[config.mk]
export PLATFORM = ihp-sg13g2
export DESIGN_NAME = wall_drawer
export DESIGN_NICKNAME = d
export VERILOG_FILES = /design/src/rtl/wall_drawer.sv
export SDC_FILE = /design/constraint.sdc
export NUM_CORES = 1
export LEC_CHECK = 0
export BUFFER_PORTS_ARGS = -buffer_cell sg13g2_buf_4
export CAP_MARGIN = 20
export CORE_MARGIN = 20
export CORE_UTILIZATION = 57
export CTS_CLUSTER_SIZE = 7
export DETAILED_ROUTE_END_ITERATION = 6
export GPL_TIMING_DRIVEN = 1
export PLACE_DENSITY = 0.92
export SLEW_MARGIN = 10
export SYNTH_ARGS = -nofsm -noshare
export SYNTH_HDL_FRONTEND = slang
export SYNTH_SLANG_ARGS = --single-unit
[constraint.sdc]
create_clock -name clk -period 1.7 [get_ports clk]
set_input_delay 0 -clock clk [delete_from_list [all_inputs] [get_ports clk]]
set_output_delay 0 -clock clk [all_outputs]
set_load 0.005 [all_outputs]
[src/rtl/wall_drawer.sv]
// wall_drawer: erases the previously drawn wall column band, then draws the
// wall at the newly latched position with a background-coloured hole.
// One pixel per cycle, column-outer / row-inner scan, fixed cycle count.
//
// Handshake: start is a one-cycle request honoured only in IDLE (busy=0);
// requests while busy are dropped, not queued. done pulses for exactly one
// cycle when the redraw finishes, and plot qualifies x_out/y_out/colour in
// the cycle it is high.
module wall_drawer #(
  parameter int         WALL_W      = 4,
  parameter int         HOLE_H      = 40,
  parameter int         SCREEN_W    = 160,
  parameter int         SCREEN_H    = 120,
  parameter logic [2:0] WALL_COLOUR = 3'b010,
  parameter logic [2:0] BG_COLOUR   = 3'b000
) (
  input  logic       clk,
  input  logic       reset,
  input  logic       start,
  input  logic [7:0] wall_x,
  input  logic [7:0] hole_y,
  output logic [7:0] x_out,
  output logic [6:0] y_out,
  output logic [2:0] colour,
  output logic       plot,
  output logic       busy,
  output logic       done,
  output logic [1:0] state_dbg
);

  localparam int CW = (WALL_W > 1) ? $clog2(WALL_W) : 1;
  localparam logic [CW-1:0] COL_LAST = CW'(WALL_W - 1);
  localparam logic [6:0]    ROW_LAST = 7'(SCREEN_H - 1);

  typedef enum logic [1:0] {IDLE, ERASE, DRAW, DONE} state_t;

  state_t        state, state_nxt;
  logic [CW-1:0] col;
  logic [6:0]    row;
  logic [7:0]    old_x, new_x, new_y;
  logic          old_valid;

  logic          scanning;
  logic          last_pixel;
  logic [7:0]    base_x;
  logic [7:0]    x_pix;
  logic [8:0]    hole_end;
  logic          in_hole;

  assign scanning   = (state == ERASE) || (state == DRAW);
  assign last_pixel = (col == COL_LAST) && (row == ROW_LAST);

  // Next-state decode: scan phases end on the last pixel of the band.
  always_comb begin
    state_nxt = state;
    case (state)
      IDLE:  if (start) state_nxt = old_valid ? ERASE : DRAW;
      ERASE: if (last_pixel) state_nxt = DRAW;
      DRAW:  if (last_pixel) state_nxt = DONE;
      DONE:  state_nxt = IDLE;
      default: state_nxt = IDLE;
    endcase
  end

  // State register, scan counters and latched wall positions.
  always_ff @(posedge clk) begin
    if (reset) begin
      state     <= IDLE;
      col       <= '0;
      row       <= '0;
      old_x     <= '0;
      new_x     <= '0;
      new_y     <= '0;
      old_valid <= 1'b0;
    end else begin
      state <= state_nxt;
      case (state)
        IDLE: begin
          if (start) begin
            new_x <= wall_x;
            new_y <= hole_y;
            col   <= '0;
            row   <= '0;
          end
        end
        ERASE, DRAW: begin
          // Counters wrap to zero on the last pixel, ready for the next phase.
          if (row == ROW_LAST) begin
            row <= '0;
            col <= (col == COL_LAST) ? '0 : col + 1'b1;
          end else begin
            row <= row + 1'b1;
          end
        end
        DONE: begin
          old_x     <= new_x;
          old_valid <= 1'b1;
        end
        default: ;
      endcase
    end
  end

  // Pixel decode from registered state/counters only. The hole bound uses a
  // 9-bit sum so a hole running off the bottom is clipped rather than wrapped;
  // the column sum deliberately wraps mod 256 and is then clipped by plot.
  always_comb begin
    base_x   = (state == ERASE) ? old_x : new_x;
    x_pix    = base_x + 8'(col);
    hole_end = {1'b0, new_y} + 9'(HOLE_H);
    in_hole  = ({2'b00, row} >= {1'b0, new_y}) && ({2'b00, row} < hole_end);

    x_out  = '0;
    y_out  = '0;
    colour = '0;
    plot   = 1'b0;
    if (scanning) begin
      x_out  = x_pix;
      y_out  = row;
      colour = ((state == DRAW) && !in_hole) ? WALL_COLOUR : BG_COLOUR;
      plot   = ({1'b0, x_pix} < 9'(SCREEN_W));
    end
  end

  // Status outputs.
  always_comb begin
    busy      = (state != IDLE);
    done      = (state == DONE);
    state_dbg = state;
  end

endmodule

# ---- After elaboration in Yosys (flattened, before gate mapping)
# Cells that the tools add are included.
dict set report word_totals {
  register_bits 36
  latchBits 0
  ram_bits 0
  romBits 0
  inputBits 19
  out_inout_bits 23
  elab_cells 54
  memories 0
}
dict set report classes {
  addsub 4
  n_mul 0
  n_div 0
  order_cmp 3
  eq_ne 9
  shift 0
  muxes 18
  n_bitwise 0
  reduce_logical 13
}
# op n
set op_table {}
lappend op_table {{$mux W7} 3}
lappend op_table {{$mux W2} 9}
lappend op_table {{$mux W8} 2}
lappend op_table {{$pmux W7 S2} 1}
lappend op_table {{$add A8 B6 Y9 const B} 1}
lappend op_table {{$lt A7 B9 Y1} 1}
lappend op_table {{$add A8 B2 Y8} 1}
lappend op_table {{$ge A7 B8 Y1} 1}
lappend op_table {{$lt A8 B8 Y1 const B} 1}
lappend op_table {{$ne A2 B2 Y1 const B} 4}
lappend op_table {{$pmux W2 S4} 1}
lappend op_table {{$add A7 B1 Y7 const B} 1}
lappend op_table {{$eq A7 B7 Y1 const B} 1}
lappend op_table {{$eq A2 B2 Y1 const B} 3}
lappend op_table {{$reduce_and A3 Y1} 2}
lappend op_table {{$pmux W2 S2} 1}
lappend op_table {{$reduce_and A2 Y1} 2}
lappend op_table {{$reduce_bool A2 Y1} 2}
lappend op_table {{$logic_and A1 B1 Y1} 3}
lappend op_table {{$add A2 B1 Y2 const B} 1}
lappend op_table {{$eq A2 B1 Y1 const B} 1}
lappend op_table {{$logic_not A2 Y1} 1}
lappend op_table {{$reduce_or A2 Y1} 1}
lappend op_table {{$logic_not A1 Y1} 1}
lappend op_table {{other kinds (2)} 2}

# ---- Logic depth before layout (Yosys ltp)
dict set report depth {
  depth_word 7
  depth_mapped 8
  depth_no_buf 7
}

# ---- Worst setup path before layout
# No wires, ideal clock.
dict set report synth_timing {
  path_type {register -> register}
  from {reg row[1]}
  to {reg state[0], in the netlist state_dbg[0]}
  setup_ns 0.129
  arrival_time_ns 1.054
  required_ns 1.571
  slack_ns 0.516
  path_stages_with_launch 7
  n_path_buf 0
  period_less_slack_ns 1.184
  path_cell_list {dfrbpq_1 > nand3_1 > nor4_2 > and2_1 > and2_1 > mux2_1 > nor3_1}
}
dict set report synth_via {
  elab_chain_len 4
  elab_cells_between_ends 5
  cone_classes {eq/ne: 3; reduce/logical: 2}
}
# element line_no
set synth_lines {}
lappend synth_lines {{start, declared} 39} ;# logic [6:0] row;
lappend synth_lines {{start signal, assigned} 92} ;# row <= row + 1'b1;
lappend synth_lines {{$eq A7 B7 Y1 (*)} 51} ;# assign last_pixel = (col == COL_LAST) && (row == ROW_LAST);
lappend synth_lines {{$logic_and A1 B1 Y1 (*)} 51}
lappend synth_lines {{$ne A2 B2 Y1 (no source line)} n/a}
lappend synth_lines {{$reduce_and A3 Y1 (no source line) (*)} n/a}
lappend synth_lines {{end signal, assigned} 76} ;# state <= state_nxt;
lappend synth_lines {{end, declared} 37} ;# state_t state, state_nxt;
# Every way passes the cells marked *; elsewhere a longest branch is shown, timed or not.
# A chain may end at the register's enable or synchronous reset.

# ---- Worst setup path in the final report
dict set report layout_timing {
  from {reg state[0], in the netlist state_dbg[0]}
  to {out x_out[7]}
}
dict set report layout_via {
  elab_chain_len 4
  elab_cells_between_ends 6
  cone_classes {add/sub: 1; eq/ne: 2; mux: 2; reduce/logical: 1}
}
# element line_no
set layout_lines {}
lappend layout_lines {{$eq A2 B1 Y1} {50, 108}}
lappend layout_lines {{$mux W8} 108} ;# base_x = (state == ERASE) ? old_x : new_x;
lappend layout_lines {{$add A8 B2 Y8} 109} ;# x_pix = base_x + 8'(col);
lappend layout_lines {{$mux W8 (*)} 117} ;# if (scanning) begin
lappend layout_lines {{end, declared} 22} ;# output logic [7:0] x_out,
# Marked as above.

==> impl_metrics.json <==
{
  "grtUsageTotal": 0.0807,
  "drt_first_iter_violations": 148,
  "critical_path_class": "reg -> out",
  "power_frac_comb": 0.152,
  "post_route_cells_drive_above_1_share": 0.129,
  "area_growth_pct": 28.9,
  "die_h_um": 127,
  "grt_pass1_wl_um": 14600,
  "ir_worst_vdd_mv": 5.53,
  "cts_tree": "done",
  "power_leakage_nw": 142,
  "drtAntennaViolNets": 0,
  "clkPwrFrac": 0.213,
  "crit_family": "simple AND/OR/NAND/NOR gates",
  "synth-seq-cells": 36,
  "crit_path_frequent_cell": "mux2_1",
  "layout_common_cells": "nand2_1 (59), a21oi_1 (48), buf_4 (48)",
  "skew_ps": 3.27,
  "cts_root_buffer": "buf_4",
  "place_congestion": 0.491,
  "post_synth.cell_area_avg_um2": 13.8,
  "io_pins": 42,
  "worst-path-buf-inv": 2,
  "finalHoldViolations": 0,
  "overflow": 0,
  "rows": 22,
  "ctsResizeCount": 0,
  "synth_seq_area_share": 0.411,
  "clock.fmax_mhz": 625,
  "power.total_mw": 1.92,
  "worstSetupStartpointType": "flop",
  "first_global_vias": 2380,
  "yosysWarnings": 1,
  "pwr-share-seq": 0.635,
  "yosysUniqueCellTypes": 35,
  "firstDrtPassIters": 4,
  "io_buffers": 39,
  "cp.required_ps": 1700,
  "finalHoldWorstSlack_ps": 306,
  "power.density_nw_per_um2": 347,
  "finalCritPeriodShare": 0.942,
  "syn_inst": 310,
  "clockBufferDepth": 2,
  "p_int_mw": 1.54,
  "crit_chain": "nor2b_2 > buf_1 > mux2_1 > and4_1 > nand3_1 > mux2_1 > buf_4",
  "initial_utilization": 0.597,
  "hp-class": "reg -> reg",
  "cp_slowest_cell": "dfrbpq_1",
  "rsz0062_at_grt": "false",
  "vias_per_cell": 5.73,
  "switching_power_mw": 0.385,
  "cts_buffers": 9,
  "layout_commonest_cell": "nand2_1",
  "grt_start_max_net_pins": 9,
  "drcViolationCount": 0,
  "tightest_slew_ps": 322,
  "clk_pin_slew_ps": 40,
  "wl_per_cell_um": 21.6,
  "fin_util": 0.770,
  "hpwl_um": 6790,
  "final_max_slew_viol_count": 0,
  "drv_fanout": 0,
  "crit_arrival_ps": 1600,
  "core_area_um2": 7190,
  "mappedNetlistArea_um2": 4290,
  "max_stage_delay_ps": 250,
  "taps": 0,
  "slew_headroom": 0.872,
  "p_sw_frac": 0.200,
  "outcome": "complete, no violations",
  "final_net_count": 435,
  "setup_violations": 0,
  "dr_total_vias": 2394,
  "min_period_ps": 1600,
  "cap_violations": 0,
  "h-tree-depth": 3,
  "wl_um": 9020,
  "cp_max_fo": 8,
  "setup_tns_ps": 0,
  "cts_sinks": 36,
  "end_kind": "primary output",
  "diodes": 0,
  "die-area_um2": 16100,
  "clk-insertion-delay-late_ps": 220,
  "die_w_um": 127,
  "grt_antenna_before_repair": 0
}
[synthesized netlist by cell type (all sizes together)]
library cell / n / area (um2)
tiehi: 1 / 7.26
nor4: 2 / 32.7
and4: 1 / 14.5
dfrbpq: 36 / 1760
inv: 11 / 59.9
nand2b: 11 / 105
o21ai: 14 / 127
or3: 2 / 25.4
nor2b: 16 / 149
a221oi: 2 / 29.0
and3: 1 / 12.7
a22oi: 4 / 43.4
or2: 4 / 36.3
buf: 17 / 171
tielo: 1 / 7.26
nand2: 60 / 439
xor2: 7 / 102
a21oi: 48 / 435
a21o: 2 / 27.2
nor3: 9 / 81.6
nor2: 25 / 181
xnor2: 5 / 72.6
mux2: 9 / 165
nand3b: 1 / 12.7
nand3: 12 / 109
and2: 9 / 81.6
[cells by family (layout without fill, tap and decap cells)]
family                    Yosys count  in the layout  share of synthesized area
muxes                               9              9                     0.0385
buffers and inverters              28            100                     0.0537
DFF                                36             36                      0.411
and+or+nand+nor                   153            153                      0.299
AOI/OAI and AO/OA                  70             70                      0.154
xor gates and xnor gates           12             12                     0.0406
other                               2             38                    0.00338
[worst reg2reg max path: stages (launching register included)]
cell and delay [ps]:
dfrbpq_1 250, nand3_1 220, nor4_2 260, and2_1 160, and2_1 120, mux2_1 170, nor3_1 70
[layout make-up]
type	instances	area (um2)
inverter	11	59.9
timing repair buffer	76	998
fill	302	1650
sequential	36	1760
tie	38	276
clock inverter	4	21.8
clock buffer	9	131
multi-input combinational	244	2280
[final timing paths]
path                      from           end  slack (ps)  cells past startpoint
setup / recovery  state_dbg[0]      x_out[7]         100                      7
setup reg to reg        row[1]  state_dbg[0]         320                      6
hold reg to reg       old_x[7]      old_x[7]         310                      2
hold / removal        old_x[7]      old_x[7]         310                      2
[state kept, by name, summed over array words and instances (netlist names)]
register,count
new_x,8
new_y,8
col,2
old_x,8
old_valid,1
row,7
state_dbg,2
[metal layers]
metal | up-vias | track usage | routed length [um]
Metal4 | 4 | 0.000894 | 404
Metal1 | 1237 | - | -
Metal3 | 84 | 0.112 | 3610
Metal5 | - | 0 | 22
Metal2 | 1069 | 0.225 | 4990
[power groups by stage]
stage / Sequential, mW / Combinational, mW / Clock (mW)
global route: 1.22 / 0.321 / 0.445
CTS: 1.22 / 0.286 / 0.410
finish: 1.22 / 0.293 / 0.408
global placement: 1.23 / 0.256 / 0
detailed placement: 1.23 / 0.261 / 0
floorplan: 1.22 / 0.177 / 0
[metrics by stage]
stage               setup slack (ps)  cell area, um2  std cells
floorplan                        516            4550        346
global placement                 407            5090        387
detailed placement               348            5090        387
CTS                              105            5520        417
global route                    13.3            5530        418
finish                          99.1            5530        418
[timing repair]
item,in CTS,in global routing
setup buffers,0,0
hold buffers,17,1
hold endpoints to repair,20,1
(Power assumes the default switching activity.)
